--- src/rtl/niu32_pkg.sv ---
// Shared constants and types for the Niu32 memory arbiter.
// ADDR_* are the board I/O locations decoded on the D-port when MMIO is built in.
package niu32_pkg;

    localparam int unsigned WORD_SIZE          = 32;
    localparam int unsigned MEM_ADDR_BITS      = 13;
    localparam int unsigned MEM_WORD_OFFSET    = 2;
    localparam int unsigned MEM_WORD_ADDR_BITS = MEM_ADDR_BITS - MEM_WORD_OFFSET;

    localparam logic [WORD_SIZE-1:0] ADDR_HEX    = 32'hFFFF_0000;
    localparam logic [WORD_SIZE-1:0] ADDR_LEDR   = 32'hFFFF_0020;
    localparam logic [WORD_SIZE-1:0] ADDR_LEDG   = 32'hFFFF_0040;
    localparam logic [WORD_SIZE-1:0] ADDR_KEY    = 32'hFFFF_0100;
    localparam logic [WORD_SIZE-1:0] ADDR_SWITCH = 32'hFFFF_0120;

    typedef enum logic [1:0] {
        StIdle,
        StIssue,
        StResp
    } arb_state_e;

    typedef enum logic {
        GntI,
        GntD
    } grant_e;

    // Byte address to RAM word address; bits above the RAM window alias.
    function automatic logic [MEM_WORD_ADDR_BITS-1:0] ram_word_addr(
        input logic [WORD_SIZE-1:0] byte_addr
    );
        return byte_addr[MEM_ADDR_BITS-1:MEM_WORD_OFFSET];
    endfunction

endpackage

--- src/rtl/niu32_mem_arbiter_if.sv ---
// Bus bundle between the core fetch/load-store paths, the RAM macro and board I/O.
// slave is the arbiter's view; master is the core/RAM/board side.
interface niu32_mem_arbiter_if;
    import niu32_pkg::*;

    logic                          i_req;
    logic [WORD_SIZE-1:0]          i_addr;
    logic                          i_ack;
    logic [WORD_SIZE-1:0]          i_rdata;

    logic                          d_req;
    logic                          d_we;
    logic [WORD_SIZE-1:0]          d_addr;
    logic [WORD_SIZE-1:0]          d_wdata;
    logic                          d_ack;
    logic [WORD_SIZE-1:0]          d_rdata;

    logic                          mem_en;
    logic                          mem_we;
    logic [MEM_WORD_ADDR_BITS-1:0] mem_addr;
    logic [WORD_SIZE-1:0]          mem_wdata;
    logic [WORD_SIZE-1:0]          mem_rdata;

    logic [3:0]                    key;
    logic [9:0]                    switch;
    logic [15:0]                   hex_out;
    logic [9:0]                    ledr;
    logic [7:0]                    ledg;

    modport slave (
        input  i_req, i_addr, d_req, d_we, d_addr, d_wdata, mem_rdata, key, switch,
        output i_ack, i_rdata, d_ack, d_rdata, mem_en, mem_we, mem_addr, mem_wdata,
        output hex_out, ledr, ledg
    );

    modport master (
        output i_req, i_addr, d_req, d_we, d_addr, d_wdata, mem_rdata, key, switch,
        input  i_ack, i_rdata, d_ack, d_rdata, mem_en, mem_we, mem_addr, mem_wdata,
        input  hex_out, ledr, ledg
    );

endinterface

--- src/rtl/niu32_mmio_regs.sv ---
// Board I/O registers (HEX/LEDR/LEDG), D-port address decode and read mux.
// Reads are captured during ISSUE so RESP returns a stable value.
module niu32_mmio_regs
    import niu32_pkg::*;
(
    input  logic                 clk,
    input  logic                 reset,
    input  logic                 acc_i,
    input  logic                 we_i,
    input  logic [WORD_SIZE-1:0] addr_i,
    input  logic [WORD_SIZE-1:0] wdata_i,
    input  logic [3:0]           key_i,
    input  logic [9:0]           switch_i,
    output logic                 hit_o,
    output logic [WORD_SIZE-1:0] rdata_o,
    output logic [15:0]          hex_o,
    output logic [9:0]           ledr_o,
    output logic [7:0]           ledg_o
);

    logic [15:0]          hex_q, hex_d;
    logic [9:0]           ledr_q, ledr_d;
    logic [7:0]           ledg_q, ledg_d;
    logic [WORD_SIZE-1:0] rdata_q, rdata_d;
    logic sel_hex, sel_ledr, sel_ledg, sel_key, sel_switch;

    assign sel_hex    = (addr_i == ADDR_HEX);
    assign sel_ledr   = (addr_i == ADDR_LEDR);
    assign sel_ledg   = (addr_i == ADDR_LEDG);
    assign sel_key    = (addr_i == ADDR_KEY);
    assign sel_switch = (addr_i == ADDR_SWITCH);
    assign hit_o      = sel_hex | sel_ledr | sel_ledg | sel_key | sel_switch;

    always_comb begin
        hex_d   = hex_q;
        ledr_d  = ledr_q;
        ledg_d  = ledg_q;
        rdata_d = rdata_q;
        if (acc_i && we_i) begin
            // KEY and SWITCH writes fall through and are discarded.
            if (sel_hex)  hex_d  = wdata_i[15:0];
            if (sel_ledr) ledr_d = wdata_i[9:0];
            if (sel_ledg) ledg_d = wdata_i[7:0];
        end
        if (acc_i && !we_i) begin
            rdata_d = '0;
            if (sel_hex)    rdata_d = {16'b0, hex_q};
            if (sel_ledr)   rdata_d = {22'b0, ledr_q};
            if (sel_ledg)   rdata_d = {24'b0, ledg_q};
            if (sel_key)    rdata_d = {28'b0, key_i};
            if (sel_switch) rdata_d = {22'b0, switch_i};
        end
    end

    always_ff @(posedge clk or posedge reset) begin
        if (reset) begin
            hex_q   <= '0;
            ledr_q  <= '0;
            ledg_q  <= '0;
            rdata_q <= '0;
        end else begin
            hex_q   <= hex_d;
            ledr_q  <= ledr_d;
            ledg_q  <= ledg_d;
            rdata_q <= rdata_d;
        end
    end

    assign rdata_o = rdata_q;
    assign hex_o   = hex_q;
    assign ledr_o  = ledr_q;
    assign ledg_o  = ledg_q;

    logic unused_wdata;
    assign unused_wdata = ^wdata_i[WORD_SIZE-1:16];

endmodule

--- src/rtl/niu32_mem_arbiter.sv ---
// Round-robin I/D arbiter for the shared single-port RAM (IDLE -> ISSUE -> RESP).
// Board I/O decode on the D-port is built in only when NIU32_MMIO_EN is defined.
module niu32_mem_arbiter
    import niu32_pkg::*;
(
    input  logic               clk,
    input  logic               reset,
    niu32_mem_arbiter_if.slave bus
);

    arb_state_e           state_q, state_d;
    grant_e               grant_q, grant_d;
    grant_e               last_grant_q, last_grant_d;
    logic                 we_q, we_d;
    logic [WORD_SIZE-1:0] addr_q, addr_d;
    logic [WORD_SIZE-1:0] wdata_q, wdata_d;

    logic                 load;
    grant_e               load_grant;
    logic                 mmio_hit;
    logic                 d_mmio;
    logic                 mmio_acc;
    logic [WORD_SIZE-1:0] mmio_rdata;

    logic                          mem_en, mem_we;
    logic [MEM_WORD_ADDR_BITS-1:0] mem_addr;
    logic [WORD_SIZE-1:0]          mem_wdata;
    logic                          i_ack, d_ack;
    logic [WORD_SIZE-1:0]          i_rdata, d_rdata;

    assign d_mmio   = (grant_q == GntD) && mmio_hit;
    assign mmio_acc = (state_q == StIssue) && d_mmio;

    always_comb begin : next_state
        state_d      = state_q;
        last_grant_d = last_grant_q;
        load         = 1'b0;
        load_grant   = GntI;
        unique case (state_q)
            StIdle: begin
                if (bus.i_req || bus.d_req) begin
                    load    = 1'b1;
                    state_d = StIssue;
                    if (bus.i_req && bus.d_req) begin
                        load_grant = (last_grant_q == GntD) ? GntI : GntD;
                    end else begin
                        load_grant = bus.d_req ? GntD : GntI;
                    end
                end
            end
            StIssue: state_d = StResp;
            StResp: begin
                last_grant_d = grant_q;
                // Only the other port may chain directly; the acked port's req is stale.
                if ((grant_q == GntI) ? bus.d_req : bus.i_req) begin
                    load       = 1'b1;
                    load_grant = (grant_q == GntI) ? GntD : GntI;
                    state_d    = StIssue;
                end else begin
                    state_d = StIdle;
                end
            end
            default: state_d = StIdle;
        endcase
    end

    always_comb begin : latch_req
        grant_d = grant_q;
        we_d    = we_q;
        addr_d  = addr_q;
        wdata_d = wdata_q;
        if (load) begin
            grant_d = load_grant;
            if (load_grant == GntD) begin
                we_d    = bus.d_we;
                addr_d  = bus.d_addr;
                wdata_d = bus.d_wdata;
            end else begin
                we_d    = 1'b0;
                addr_d  = bus.i_addr;
                wdata_d = '0;
            end
        end
    end

    always_comb begin : outputs
        mem_en    = 1'b0;
        mem_we    = 1'b0;
        mem_addr  = '0;
        mem_wdata = '0;
        i_ack     = 1'b0;
        i_rdata   = '0;
        d_ack     = 1'b0;
        d_rdata   = '0;
        unique case (state_q)
            StIssue: begin
                if (!d_mmio) begin
                    mem_en    = 1'b1;
                    mem_we    = we_q;
                    mem_addr  = ram_word_addr(addr_q);
                    mem_wdata = wdata_q;
                end
            end
            StResp: begin
                if (grant_q == GntI) begin
                    i_ack   = 1'b1;
                    i_rdata = bus.mem_rdata;
                end else begin
                    d_ack = 1'b1;
                    if (!we_q) d_rdata = d_mmio ? mmio_rdata : bus.mem_rdata;
                end
            end
            default: ;
        endcase
    end

    always_ff @(posedge clk or posedge reset) begin
        if (reset) begin
            state_q      <= StIdle;
            grant_q      <= GntI;
            last_grant_q <= GntD;
            we_q         <= 1'b0;
            addr_q       <= '0;
            wdata_q      <= '0;
        end else begin
            state_q      <= state_d;
            grant_q      <= grant_d;
            last_grant_q <= last_grant_d;
            we_q         <= we_d;
            addr_q       <= addr_d;
            wdata_q      <= wdata_d;
        end
    end

    assign bus.mem_en    = mem_en;
    assign bus.mem_we    = mem_we;
    assign bus.mem_addr  = mem_addr;
    assign bus.mem_wdata = mem_wdata;
    assign bus.i_ack     = i_ack;
    assign bus.i_rdata   = i_rdata;
    assign bus.d_ack     = d_ack;
    assign bus.d_rdata   = d_rdata;

`ifdef NIU32_MMIO_EN
    logic [15:0] hex_out;
    logic [9:0]  ledr;
    logic [7:0]  ledg;

    niu32_mmio_regs u_mmio_regs (
        .clk      (clk),
        .reset    (reset),
        .acc_i    (mmio_acc),
        .we_i     (we_q),
        .addr_i   (addr_q),
        .wdata_i  (wdata_q),
        .key_i    (bus.key),
        .switch_i (bus.switch),
        .hit_o    (mmio_hit),
        .rdata_o  (mmio_rdata),
        .hex_o    (hex_out),
        .ledr_o   (ledr),
        .ledg_o   (ledg)
    );

    assign bus.hex_out = hex_out;
    assign bus.ledr    = ledr;
    assign bus.ledg    = ledg;
`else
    assign mmio_hit    = 1'b0;
    assign mmio_rdata  = '0;
    assign bus.hex_out = '0;
    assign bus.ledr    = '0;
    assign bus.ledg    = '0;

    logic unused_io;
    assign unused_io = ^{bus.key, bus.switch, mmio_acc,
                         addr_q[WORD_SIZE-1:MEM_ADDR_BITS], addr_q[MEM_WORD_OFFSET-1:0]};
`endif

endmodule

--- src/flat_wrapper.sv ---
// flat-port wrapper written by rule: the top's interface ports become plain ports
module niu32_mem_arbiter_flat import niu32_pkg::*;
  (clk, reset, bus_i_req, bus_i_addr, bus_d_req, bus_d_we, bus_d_addr, bus_d_wdata, bus_mem_rdata, bus_key, bus_switch, bus_i_ack, bus_i_rdata, bus_d_ack, bus_d_rdata, bus_mem_en, bus_mem_we, bus_mem_addr, bus_mem_wdata, bus_hex_out, bus_ledr, bus_ledg);
  niu32_mem_arbiter_if bus_i ();
  input  logic clk;
  input  logic reset;
  input wire logic [$bits(bus_i.i_req)-1:0] bus_i_req;
  input wire logic [$bits(bus_i.i_addr)-1:0] bus_i_addr;
  input wire logic [$bits(bus_i.d_req)-1:0] bus_d_req;
  input wire logic [$bits(bus_i.d_we)-1:0] bus_d_we;
  input wire logic [$bits(bus_i.d_addr)-1:0] bus_d_addr;
  input wire logic [$bits(bus_i.d_wdata)-1:0] bus_d_wdata;
  input wire logic [$bits(bus_i.mem_rdata)-1:0] bus_mem_rdata;
  input wire logic [$bits(bus_i.key)-1:0] bus_key;
  input wire logic [$bits(bus_i.switch)-1:0] bus_switch;
  output wire logic [$bits(bus_i.i_ack)-1:0] bus_i_ack;
  output wire logic [$bits(bus_i.i_rdata)-1:0] bus_i_rdata;
  output wire logic [$bits(bus_i.d_ack)-1:0] bus_d_ack;
  output wire logic [$bits(bus_i.d_rdata)-1:0] bus_d_rdata;
  output wire logic [$bits(bus_i.mem_en)-1:0] bus_mem_en;
  output wire logic [$bits(bus_i.mem_we)-1:0] bus_mem_we;
  output wire logic [$bits(bus_i.mem_addr)-1:0] bus_mem_addr;
  output wire logic [$bits(bus_i.mem_wdata)-1:0] bus_mem_wdata;
  output wire logic [$bits(bus_i.hex_out)-1:0] bus_hex_out;
  output wire logic [$bits(bus_i.ledr)-1:0] bus_ledr;
  output wire logic [$bits(bus_i.ledg)-1:0] bus_ledg;
  assign bus_i.i_req = bus_i_req;
  assign bus_i.i_addr = bus_i_addr;
  assign bus_i.d_req = bus_d_req;
  assign bus_i.d_we = bus_d_we;
  assign bus_i.d_addr = bus_d_addr;
  assign bus_i.d_wdata = bus_d_wdata;
  assign bus_i.mem_rdata = bus_mem_rdata;
  assign bus_i.key = bus_key;
  assign bus_i.switch = bus_switch;
  assign bus_i_ack = bus_i.i_ack;
  assign bus_i_rdata = bus_i.i_rdata;
  assign bus_d_ack = bus_i.d_ack;
  assign bus_d_rdata = bus_i.d_rdata;
  assign bus_mem_en = bus_i.mem_en;
  assign bus_mem_we = bus_i.mem_we;
  assign bus_mem_addr = bus_i.mem_addr;
  assign bus_mem_wdata = bus_i.mem_wdata;
  assign bus_hex_out = bus_i.hex_out;
  assign bus_ledr = bus_i.ledr;
  assign bus_ledg = bus_i.ledg;
  niu32_mem_arbiter u_core (.clk(clk), .reset(reset), .bus(bus_i));
endmodule
--- config.mk ---
export PLATFORM = ihp-sg13g2
export DESIGN_NAME = niu32_mem_arbiter_flat
export DESIGN_NICKNAME = d
export VERILOG_FILES = /design/src/rtl/niu32_pkg.sv /design/src/rtl/niu32_mem_arbiter_if.sv /design/src/rtl/niu32_mmio_regs.sv /design/src/rtl/niu32_mem_arbiter.sv /design/src/flat_wrapper.sv
export SDC_FILE = /design/constraint.sdc
export NUM_CORES = 1
export LEC_CHECK = 0
export ABC_AREA = 1
export BUFFER_PORTS_ARGS = -buffer_cell sg13g2_buf_2
export CORE_ASPECT_RATIO = 1.2
export CORE_UTILIZATION = 41
export DETAILED_ROUTE_END_ITERATION = 16
export PLACE_DENSITY = 0.82
export SLEW_MARGIN = 10
export SYNTH_ARGS = -nofsm -noshare
export SYNTH_HDL_FRONTEND = slang
export SYNTH_SLANG_ARGS = --single-unit
export TNS_END_PERCENT = 5
--- constraint.sdc ---
create_clock -name clk -period 1.45 [get_ports clk]
set_input_delay 0.29 -clock clk [delete_from_list [all_inputs] [get_ports clk]]
set_output_delay 0.29 -clock clk [all_outputs]
set_load 0.005 [all_outputs]
# Yosys cells after proc, flatten, opt, wreduce, memory -nomap -nowiden
# Index checks and enable logic that the tools add are counted.
# word_totals
register_bits	50
input_bits	147
out_inout_bits	145
wordCells	41
# op_classes
eq_ne	3
n_mux	29
reduce_logical	3
# op_table
cell	n
$mux 32	7
$mux 1	16
$mux 13	1
$mux 11	1
$pmux 2 s3	1
$pmux 1 s2	2
$eq 2x1->1 const B	1
$eq 2x2->1 const B	1
$logic_not 2->1	1
$mux 2	1
$ne 2x1->1 const B	1
$logic_and 1x1->1	1
$logic_or 1x1->1	1

# Logic depth before layout (Yosys ltp)
# Gate-level depths: netlist (run 1).
# depth
word_depth	5
mapped_depth	10

# Worst setup path after synthesis (run 1)
# OpenSTA, ideal clock, no wires.
# synth_path
kind	flip-flop to output port
from	reg u_core.state_q[0]
to	out bus_d_rdata[10]
t_arrival_ns	0.685
setup_slack_ns	0.475
path_stages_with_launch	7
cell_sequence	dfrbpq_1 inv_1 nand2_1 nor2_2 nand2_1 buf_1 nor2_1
# synth_via
elab_chain_cells	2
# synth_rtl
item	line_no	text
from (decl)	niu32_mem_arbiter.sv:11	arb_state_e state_q, state_d;
from (signal assigned)	niu32_mem_arbiter.sv:119	state_q <= StIdle;
from (signal assigned)	niu32_mem_arbiter.sv:126	state_q <= state_d;
$eq 2x2->1	niu32_mem_arbiter.sv:95	unique case (state_q)
$mux 32	niu32_mem_arbiter.sv:95	
to (decl)	flat_wrapper.sv:19	output wire logic [$bits(bus_i.d_rdata)-1:0] bus_d_rdata;
# No other way between the ends.

# Final worst setup path (run 1)
# layout_path
from	reg u_core.state_q[0]
to	out bus_d_rdata[27]
# Same word-level chain as after synthesis.

==> run_results.csv, run 1 <==
group,metric,value,unit
synth,yosysWarnings,1,
synth,synthMuxAreaShare,0,%
synth,syn_inst,442,
placement,preCtsSetupSlack,0.156,ns
placement,gp_congestion,0.527,
floorplanning,io_pins,292,
drt,wire_per_inst,23.0,µm
floorplanning,coreArea,13200,µm²
critical_path,cpLargestDelayFamily,"simple AND/OR/NAND/NOR gates",
drt,drt_wl_total,15800,µm
sta,whs,0.223,ns
critical_path,cpPeakStageDelay,0.21,ns
drt,ant_nets,0,
hold_path,min_from,"bus_d_wdata[22]",
critical_path,r2r_setup_slack,0.13,ns
pwr,clock_power_share,9.2,%
critical_path,r2r-start,"u_core.state_q[0]",
sta,drv_fanout,0,
clock_tree,h-tree-depth,3,
drt,vias,3184,
synth,synth-compound-area-share,0.162,%
drt,metal4_length,360,µm
critical_path,worst_r2r_path_depth,11,
hold_path,hold_class,"in -> reg",
placement,dpl.hpwl,13500,µm
hold_path,hold_end,"u_core.wdata_q[22]",
synth,synth-simple-area-share,42.5,%
synth,avgSynthCellArea,12.7,µm²
sta,finalHoldViolations,0,
clock_tree,clk_path_buf_depth,2,
sta,finalCriticalPeriod,1.40,ns
synth,synth_cell_types,17,
drt,drc,0,
finish,fin_nets,835,
finish,area_delta_synth_final,38.2,%
hold_path,hold_path_depth,3,
run,max-cap-violations,0,
critical_path,start_kind,"register",
critical_path,critPathMaxFanout,8,
sta,setup_viol,0,
pwr,leakage,385,nW
global_routing,grt_use_total,8.63,%
floorplanning,initial_core_util,42.3,%
sta,rsz0062_at_grt,"true",
drt,drt_iter0_drc,165,
finish,fin_util,58.4,%
global_routing,overflow,0,
synth,syn_area,5590,µm²
finish,seqCellArea,2360,µm²
drt,route.layer.metal2.wl,8170,µm
finish,design_area,7730,µm²
run_status,status,"completed",
sta,relSlewSlack,90.6,%
pwr,internal-power,3.86,mW
clock_tree,tritoncts,"built",
synth,synth_seq_area_share,42.1,%
floorplanning,fp.dieH,163,µm
critical_path,critPathSlowestCell,"dfrbpq_2",
clock_tree,cts_buffers,9,
placement,port-buffer-count,201,
clock_tree,postCtsHoldBufs,0,
finish,final_common_cell,"buf_2",
global_routing,first_global_vias,3138,
critical_path,worst_ep_required_time,1.16,ns
pwr,p_comb_share,41.2,%
clock_tree,root_buffer,"buf_4",
floorplanning,die_x,142,µm
pwr,power,5.48,mW
pwr,p_sw,1.63,mW
finish,mostFrequentLayoutCells,"buf_2, nand2_1, nor2_1, dfrbpq_1, nor2b_1",
critical_path,endpoint_kind,"primary output",
finish,antennaDiodeCount,0,
sta,fin_worst_skew,0.00646,ns
pwr,vdd_ir_drop_max,8.69,mV
critical_path,worstSetupPathType,"reg -> out",
placement,place_area,7450,µm²
critical_path,r2r_end,"u_core.wdata_q[15]",
sta,worstMarginPinSlew,0.235,ns
sta,fmax,0.713,GHz
drt,dr_wl_metal3,7220,µm
synth,synth_ff_type,"dfrbpq_1",
sta,fin_crit_sh,96.7,%
pwr,switching_share,29.7,%
clock_tree,clk_pin_slew,0.05,ns
global_routing,grt_pass1_wl,22100,µm
pwr,pwr-share-seq,49.5,%
clock_tree,clock_latency,0.23,ns
drt,viasPerCell,4.64,
floorplanning,n_tap_cell,0,
global_routing,grt_antenna_before_repair,0,
floorplanning,fp-row-count,33,
finish,nFillCells,770,
critical_path,cp_num_buf_inv,4,
sta,finalSetupTns,0,ns
pwr,p_per_area,710,nW/µm²
critical_path,worstPathArrival,1.11,ns
critical_path,crit_chain,"inv_2, nand2_1, nor2_2, nand2_2, buf_8, buf_4, nor2_1, buf_2",
placement,dp_cells,667,
finish,multi_input_area,2400,µm²
sta,drv_slew,0,
synth,ys_ff_latch,48,
finish,finalNonFillerCells,686,
synth,synth_comb_area_leader,"simple AND/OR/NAND/NOR gates",
finish,drive_gt1_share,39.8,%
floorplanning,dieArea,23100,µm²
drt,dr.pass1.iters,4,
sta,fin_ws,0.0484,ns
clock_tree,clock_sinks,48,
synth,synth-xor-area-share,0,%
global_routing,grt_max_degree,9,
## power by group through the flow
stage               Clock, mW  Sequential [mW]  Combinational [mW]
floorplan                   0             2.68                1.50
global placement            0             2.72                2.10
detailed placement          0             2.73                2.17
CTS                     0.519             2.71                2.19
global route            0.566             2.75                2.52
finish                  0.506             2.72                2.26
## cells by family (layout without fill, tap and decap cells)
| kind of cell | after synthesis | count (layout) |
|---|---|---|
| flops | 48 | 48 |
| buf+inv | 98 | 309 |
| compound gates | 1 | 1 |
| other cells | 1 | 34 |
| simple gates | 294 | 294 |
## timing repair
action / CTS / global route
cloned: 0 / 0
pin swaps: 0 / 2
setup buffers: 0 / 10
gates resized for setup: 5 / 15
setup endpoints to repair: 51 / 74
## per-layer routing
metal   vias to the layer above  global-route usage, %  share of wire, %
Metal5                        -                      0                 0
Metal4                        0                  0.100               2.3
Metal3                       63                   13.5                46
Metal2                     1371                   21.8                52
Metal1                     1750                      -                 -
## worst min-delay path, delay by kind of cell
kind / cells / cell delay, ns
simple gates: 2 / 0.07
buf+inv: 1 / 0.06
## cell usage after synthesis (2+ instances only)
| master | count | area (µm²) |
|---|---|---|
| buf_1 | 46 | 334 |
| buf_8 | 4 | 94.3 |
| buf_16 | 3 | 136 |
| nand3_1 | 14 | 127 |
| inv_1 | 41 | 223 |
| dfrbpq_1 | 48 | 2350 |
| buf_4 | 4 | 58.1 |
| nand2_2 | 34 | 370 |
| nand2_1 | 129 | 936 |
| nor2b_1 | 44 | 399 |
| nor2_2 | 2 | 21.8 |
| nor2_1 | 68 | 494 |
## sequential cells by signal (all words and copies together) (netlist names)
signal,cells
u_core.addr_q,11
u_core.grant_q,1
u_core.last_grant_q,1
u_core.state_q,2
u_core.wdata_q,32
u_core.we_q,1
## worst max-delay path by stage
stage / slack [ns] / start / end / depth (start not counted)
floorplan: 0.11 / reset / u_core.addr_q[10] / 1
global placement: 0.19 / bus_d_req / u_core.wdata_q[15] / 8
detailed placement: 0.16 / bus_d_req / u_core.wdata_q[13] / 8
CTS: -0.004 / u_core.state_q[0] / bus_d_rdata[27] / 8
global route: -0.05 / u_core.state_q[0] / bus_d_rdata[5] / 8
finish: 0.05 / u_core.state_q[0] / bus_d_rdata[27] / 8
## area by class of cell
type | instances | area share (%)
Clock buffer | 9 | 1.69
Inverter | 41 | 2.98
Multi-Input combinational cell | 295 | 31.1
Sequential cell | 48 | 30.5
Tie cell | 34 | 3.19
Timing Repair Buffer | 259 | 30.6
Note: power is estimated with default switching activity, not from simulation.
==> run 2: changes to the inputs <==
clock period = 1.6 ns   (was 1.45 ns; I/O delays follow)
==> run 2 against run 1 <==
Total power decreased by 12%. Largest power group unchanged. Clock power decreased by 12%. Final cell count decreased by 1.9%. Routed wire length decreased by 3.7%. Global-route usage decreased by 0.097 points. Sequential power decreased by 9.9%. Critical path depth decreased by 1. Largest cell class unchanged. Sequential cell count unchanged. Design area decreased by 2.7%. First-iteration DRC count decreased by 24%.
==> run_results.csv, run 2 (synthesis results as in run 1) <==
group,metric,value,unit
hold_path,hold_class,"in -> reg",
clock_tree,h-tree-depth,3,
sta,rsz0062_at_grt,"true",
drt,dr_wl_metal3,7200,µm
pwr,p_sw,1.42,mW
placement,gp_congestion,0.528,
floorplanning,io_pins,292,
critical_path,worst_ep_required_time,1.28,ns
clock_tree,cts_resized,0,
drt,drt_iter0_drc,125,
clock_tree,postCtsHoldBufs,0,
drt,dr.pass1.iters,4,
floorplanning,dieArea,23100,µm²
floorplanning,fp-row-count,33,
critical_path,worstPathArrival,1.17,ns
sta,drv_fanout,0,
floorplanning,fp.dieH,163,µm
clock_tree,root_buffer,"buf_4",
drt,vias,3132,
sta,fin_crit_sh,93.2,%
sta,finalCriticalPeriod,1.49,ns
floorplanning,coreArea,13200,µm²
clock_tree,clk_pin_slew,0.05,ns
drt,drc,0,
placement,port-buffer-count,201,
critical_path,endpoint_kind,"primary output",
pwr,p_per_area,638,nW/µm²
sta,drv_slew,0,
global_routing,overflow,0,
pwr,pwr-share-seq,51.1,%
critical_path,r2r-start,"u_core.state_q[1]",
drt,route.layer.metal2.wl,7840,µm
pwr,power,4.80,mW
hold_path,hold_path_depth,3,
sta,worstMarginPinSlew,0.230,ns
drt,wire_per_inst,22.5,µm
global_routing,first_global_vias,3161,
global_routing,grt_use_total,8.53,%
clock_tree,clock_latency,0.22,ns
global_routing,grt_max_degree,9,
critical_path,crit_start,"u_core.state_q[1]",
finish,drive_gt1_share,38.8,%
sta,finalHoldViolations,0,
pwr,internal-power,3.38,mW
critical_path,critPathMaxFanout,8,
finish,antennaDiodeCount,0,
drt,ant_nets,0,
global_routing,grt_antenna_before_repair,0,
pwr,vdd_ir_drop_max,11.5,mV
pwr,p_comb_share,39.6,%
finish,design_area,7520,µm²
finish,largest_reg_flops,32,
floorplanning,initial_core_util,42.3,%
pwr,switching_share,29.5,%
hold_path,min_from,"bus_d_wdata[26]",
placement,dpl.hpwl,13300,µm
pwr,leakage,397,nW
finish,area_delta_synth_final,34.5,%
run,max-cap-violations,0,
sta,fmax,0.671,GHz
sta,setup_viol,0,
finish,fin_util,56.8,%
critical_path,worstSetupPathType,"reg -> out",
placement,place_area,7380,µm²
critical_path,worst_r2r_path_depth,9,
floorplanning,n_tap_cell,0,
finish,mostFrequentLayoutCells,"buf_2, nand2_1, nor2_1, dfrbpq_1, nor2b_1",
drt,viasPerCell,4.65,
finish,top_register,"u_core.wdata_q",
sta,whs,0.255,ns
finish,top_regs,"u_core.wdata_q (32), u_core.addr_q (11), u_core.state_q (2)",
drt,drt_wl_total,15200,µm
floorplanning,die_x,142,µm
clock_tree,clock_sinks,48,
run_status,status,"completed",
critical_path,r2r_setup_slack,0.28,ns
pwr,clock_power_share,9.3,%
clock_tree,cts_setup_buffers,0,
critical_path,start_kind,"register",
drt,metal4_length,126,µm
sta,relSlewSlack,90.8,%
global_routing,grt_pass1_wl,22100,µm
finish,fin_nets,822,
clock_tree,tritoncts,"built",
clock_tree,cts_buffers,9,
sta,fin_worst_skew,0.00442,ns
clock_tree,clk_path_buf_depth,2,
finish,final_common_cell,"buf_2",
run 2: per-stage QoR:
| stage | instances | setup WS [ns] | setup TNS (ns) |
|---|---|---|---|
| 6_report | 673 | 0.109 | 0 |
| 5_1_grt | 673 | -0.0121 | -0.0471 |
| 4_1_cts | 673 | 0.0264 | 0 |
| 3_5_place_dp | 664 | 0.239 | 0 |
| 3_3_place_gp | 664 | 0.301 | 0 |
| 2_1_floorplan | 475 | 0.233 | 0 |
run 2: layout make-up:
type	instances	area (µm²)
multi-input cells	295	2390
tie cells	34	247
repair buffers	246	2180
clock buffers	9	131
flip-flops and latches	48	2350
inverters	41	225
fillers	785	5710
run 2: final timing paths:
| path | endpoint |
|---|---|
| max in group asynchronous | u_core.addr_q[7] |
| min in group asynchronous | u_core.wdata_q[11] |
| hold / removal | u_core.wdata_q[26] |
| hold reg to reg | u_core.wdata_q[28] |
| setup reg to reg | u_core.wdata_q[2] |
| setup / recovery | bus_i_rdata[29] |
run 2: per-layer routing:
metal   part of all wire, %  vias to the layer above  GRT usage, %
Metal4                 0.83                        0             0
Metal2                   52                     1366          20.9
Metal5                    0                        -             0
Metal3                   47                       36          13.9
Metal1                    -                     1730             -
run 2: critical path: stages (launching register included):
cell and delay, ns:
dfrbpq_1 0.22, inv_1 0.05, nor2_2 0.08, nand2_1 0.12, buf_1 0.16, buf_2 0.14
nor2_1 0.08, buf_2 0.10
run 2: power groups by stage:
stage	logic (mW)	clock network, mW	registers, mW
final	1.90	0.447	2.45
after global routing	2.14	0.503	2.49
after CTS	1.91	0.464	2.45
after detailed placement	1.91	0	2.47
after global placement	1.84	0	2.46
after floorplan	1.36	0	2.43
==> run 3: changes to the inputs <==
CELL_PAD_IN_SITES_DETAIL_PLACEMENT = 1   (was default)
CELL_PAD_IN_SITES_GLOBAL_PLACEMENT = 1   (was default)
CORE_UTILIZATION = 28   (was 41)
PLACE_DENSITY = default   (was 0.82)
PLACE_DENSITY_LB_ADDON = 0.1   (was default)
==> run 3 against run 2 <==
Critical path depth down 1. Critical endpoint is now bus_i_rdata[24]. Highest routed layer unchanged. Clock-buffer cell count is the same. Die area is 35% higher. Total power grew 5.6%. Sequential cell count unchanged. Clock power rose by 55%. Non-clock buffer count rose by 2. Critical path type unchanged.
==> run_results.csv, run 3 (synthesis results as in run 1) <==
group,metric,value,unit
critical_path,cpPeakStageDelay,0.22,ns
run,max-cap-violations,0,
critical_path,endpoint_kind,"primary output",
sta,drv_slew,0,
critical_path,worstPathArrival,1.09,ns
finish,mostFrequentLayoutCells,"buf_2, nand2_1, nor2_1, dfrbpq_1, nor2b_1",
drt,route.layer.metal2.wl,8790,µm
finish,largest_reg_flops,32,
pwr,pwr-share-seq,48.5,%
sta,relSlewSlack,91.0,%
placement,dpl.hpwl,15000,µm
pwr,leakage,708,nW
sta,fin_worst_skew,0.00287,ns
sta,rsz0062_at_grt,"false",
placement,gp_congestion,0.518,
finish,top_register,"u_core.wdata_q",
pwr,p_sw,1.46,mW
floorplanning,fp.dieH,190,µm
pwr,vdd_ir_drop_max,9.32,mV
finish,area_delta_synth_final,36.5,%
sta,finalCriticalPeriod,1.41,ns
clock_tree,root_buffer,"buf_8",
clock_tree,tritoncts,"built",
sta,setup_viol,0,
sta,fmax,0.710,GHz
drt,vias,3087,
clock_tree,clock_latency,0.17,ns
global_routing,first_global_vias,3472,
clock_tree,clk_pin_slew,0.03,ns
pwr,p_per_area,664,nW/µm²
drt,drc,0,
drt,wire_per_inst,25.2,µm
finish,nFillCells,1552,
pwr,internal-power,3.61,mW
floorplanning,die_x,164,µm
global_routing,overflow,0,
finish,drive_gt1_share,38.1,%
critical_path,worstSetupPathType,"reg -> out",
floorplanning,fp-row-count,40,
global_routing,grt_antenna_before_repair,0,
floorplanning,initial_core_util,28.8,%
clock_tree,cts_setup_buffers,0,
floorplanning,coreArea,19500,µm²
drt,dr.pass1.iters,4,
floorplanning,io_pins,292,
global_routing,grt_use_total,7.14,%
pwr,switching_share,28.8,%
clock_tree,h-tree-depth,3,
critical_path,worst_ep_required_time,1.28,ns
clock_tree,cts_buffers,9,
drt,drt_wl_total,17000,µm
finish,top_regs,"u_core.wdata_q (32), u_core.addr_q (11), u_core.state_q (2)",
pwr,clock_power_share,13.7,%
floorplanning,dieArea,31100,µm²
global_routing,grt_max_degree,9,
clock_tree,cts_resized,0,
placement,port-buffer-count,201,
drt,drt_iter0_drc,81,
drt,top_layer,"Metal4",
critical_path,critPathMaxFanout,8,
floorplanning,n_tap_cell,0,
clock_tree,postCtsHoldBufs,0,
drt,viasPerCell,4.57,
critical_path,critPathSlowestCell,"nand2_1",
finish,final_common_cell,"buf_2",
sta,drv_fanout,0,
drt,ant_nets,0,
sta,worstMarginPinSlew,0.227,ns
run_status,status,"completed",
drt,metal4_length,31,µm
sta,finalHoldViolations,0,
hold_path,hold_class,"reg -> reg",
sta,finalSetupTns,0,ns
sta,fin_crit_sh,88.0,%
critical_path,start_kind,"register",
drt,dr_wl_metal3,8160,µm
clock_tree,clock_sinks,48,
finish,antennaDiodeCount,0,
finish,fin_util,39.2,%
critical_path,crit_chain,"inv_1, nor2_2, nand2_1, buf_1, nor2_1, buf_2",
global_routing,grt_pass1_wl,24800,µm
clock_tree,clk_path_buf_depth,2,
finish,fin_nets,824,
pwr,p_comb_share,37.8,%
critical_path,cp_num_buf_inv,3,
critical_path,cpLargestDelayFamily,"simple AND/OR/NAND/NOR gates",
## run 3: final timing paths
check                                        start                 end  slack (ns)  cells past startpoint
worst max-delay path             u_core.state_q[1]     bus_i_rdata[24]        0.19                      6
worst max register to register   u_core.state_q[1]   u_core.wdata_q[6]        0.39                      8
max in group asynchronous                    reset  u_core.wdata_q[14]        0.71                      4
worst min register to register  u_core.wdata_q[30]  u_core.wdata_q[30]        0.28                      2
min in group asynchronous                    reset  u_core.wdata_q[29]        0.51                      2
worst min-delay path            u_core.wdata_q[30]  u_core.wdata_q[30]        0.28                      2
## run 3: stage by stage
step	power [mW]	area (µm²)	hold slack [ns]	instances	worst slack, ns
2_1_floorplan	3.79	5830	0.262	475	0.233
3_3_place_gp	4.40	7420	0.276	666	0.326
3_5_place_dp	4.44	7420	0.276	666	0.291
4_1_cts	5.15	7630	0.285	675	0.0892
5_1_grt	5.45	7630	0.295	675	0.0232
6_report	5.07	7630	0.282	675	0.192
## run 3: layout make-up
cell class / instances / area, µm² / share of cell area, %
clock buffer: 9 / 212 / 2.78
inverter: 41 / 223 / 2.92
multi-input combinational: 295 / 2390 / 31.3
sequential: 48 / 2350 / 30.8
tie: 34 / 247 / 3.23
timing repair buffer: 248 / 2210 / 28.9
## run 3: power groups by stage
stage	registers, mW	clock network [mW]	logic, mW
floorplan	2.43	0	1.36
global placement	2.48	0	1.92
detailed placement	2.48	0	1.96
CTS	2.47	0.719	1.96
global route	2.50	0.764	2.19
finish	2.46	0.694	1.91
## run 3: metal layers
layer,GRT usage (%),vias up
Metal1,-,1732
Metal2,17.0,1347
Metal3,12.0,8
Metal5,0,-
Metal4,0,0
## run 3: tightest hold or removal path, cell delays in order, from the launching register on
cell	delay [ns]
dfrbpq_1	0.17
nand2_1	0.04
nand2_1	0.04
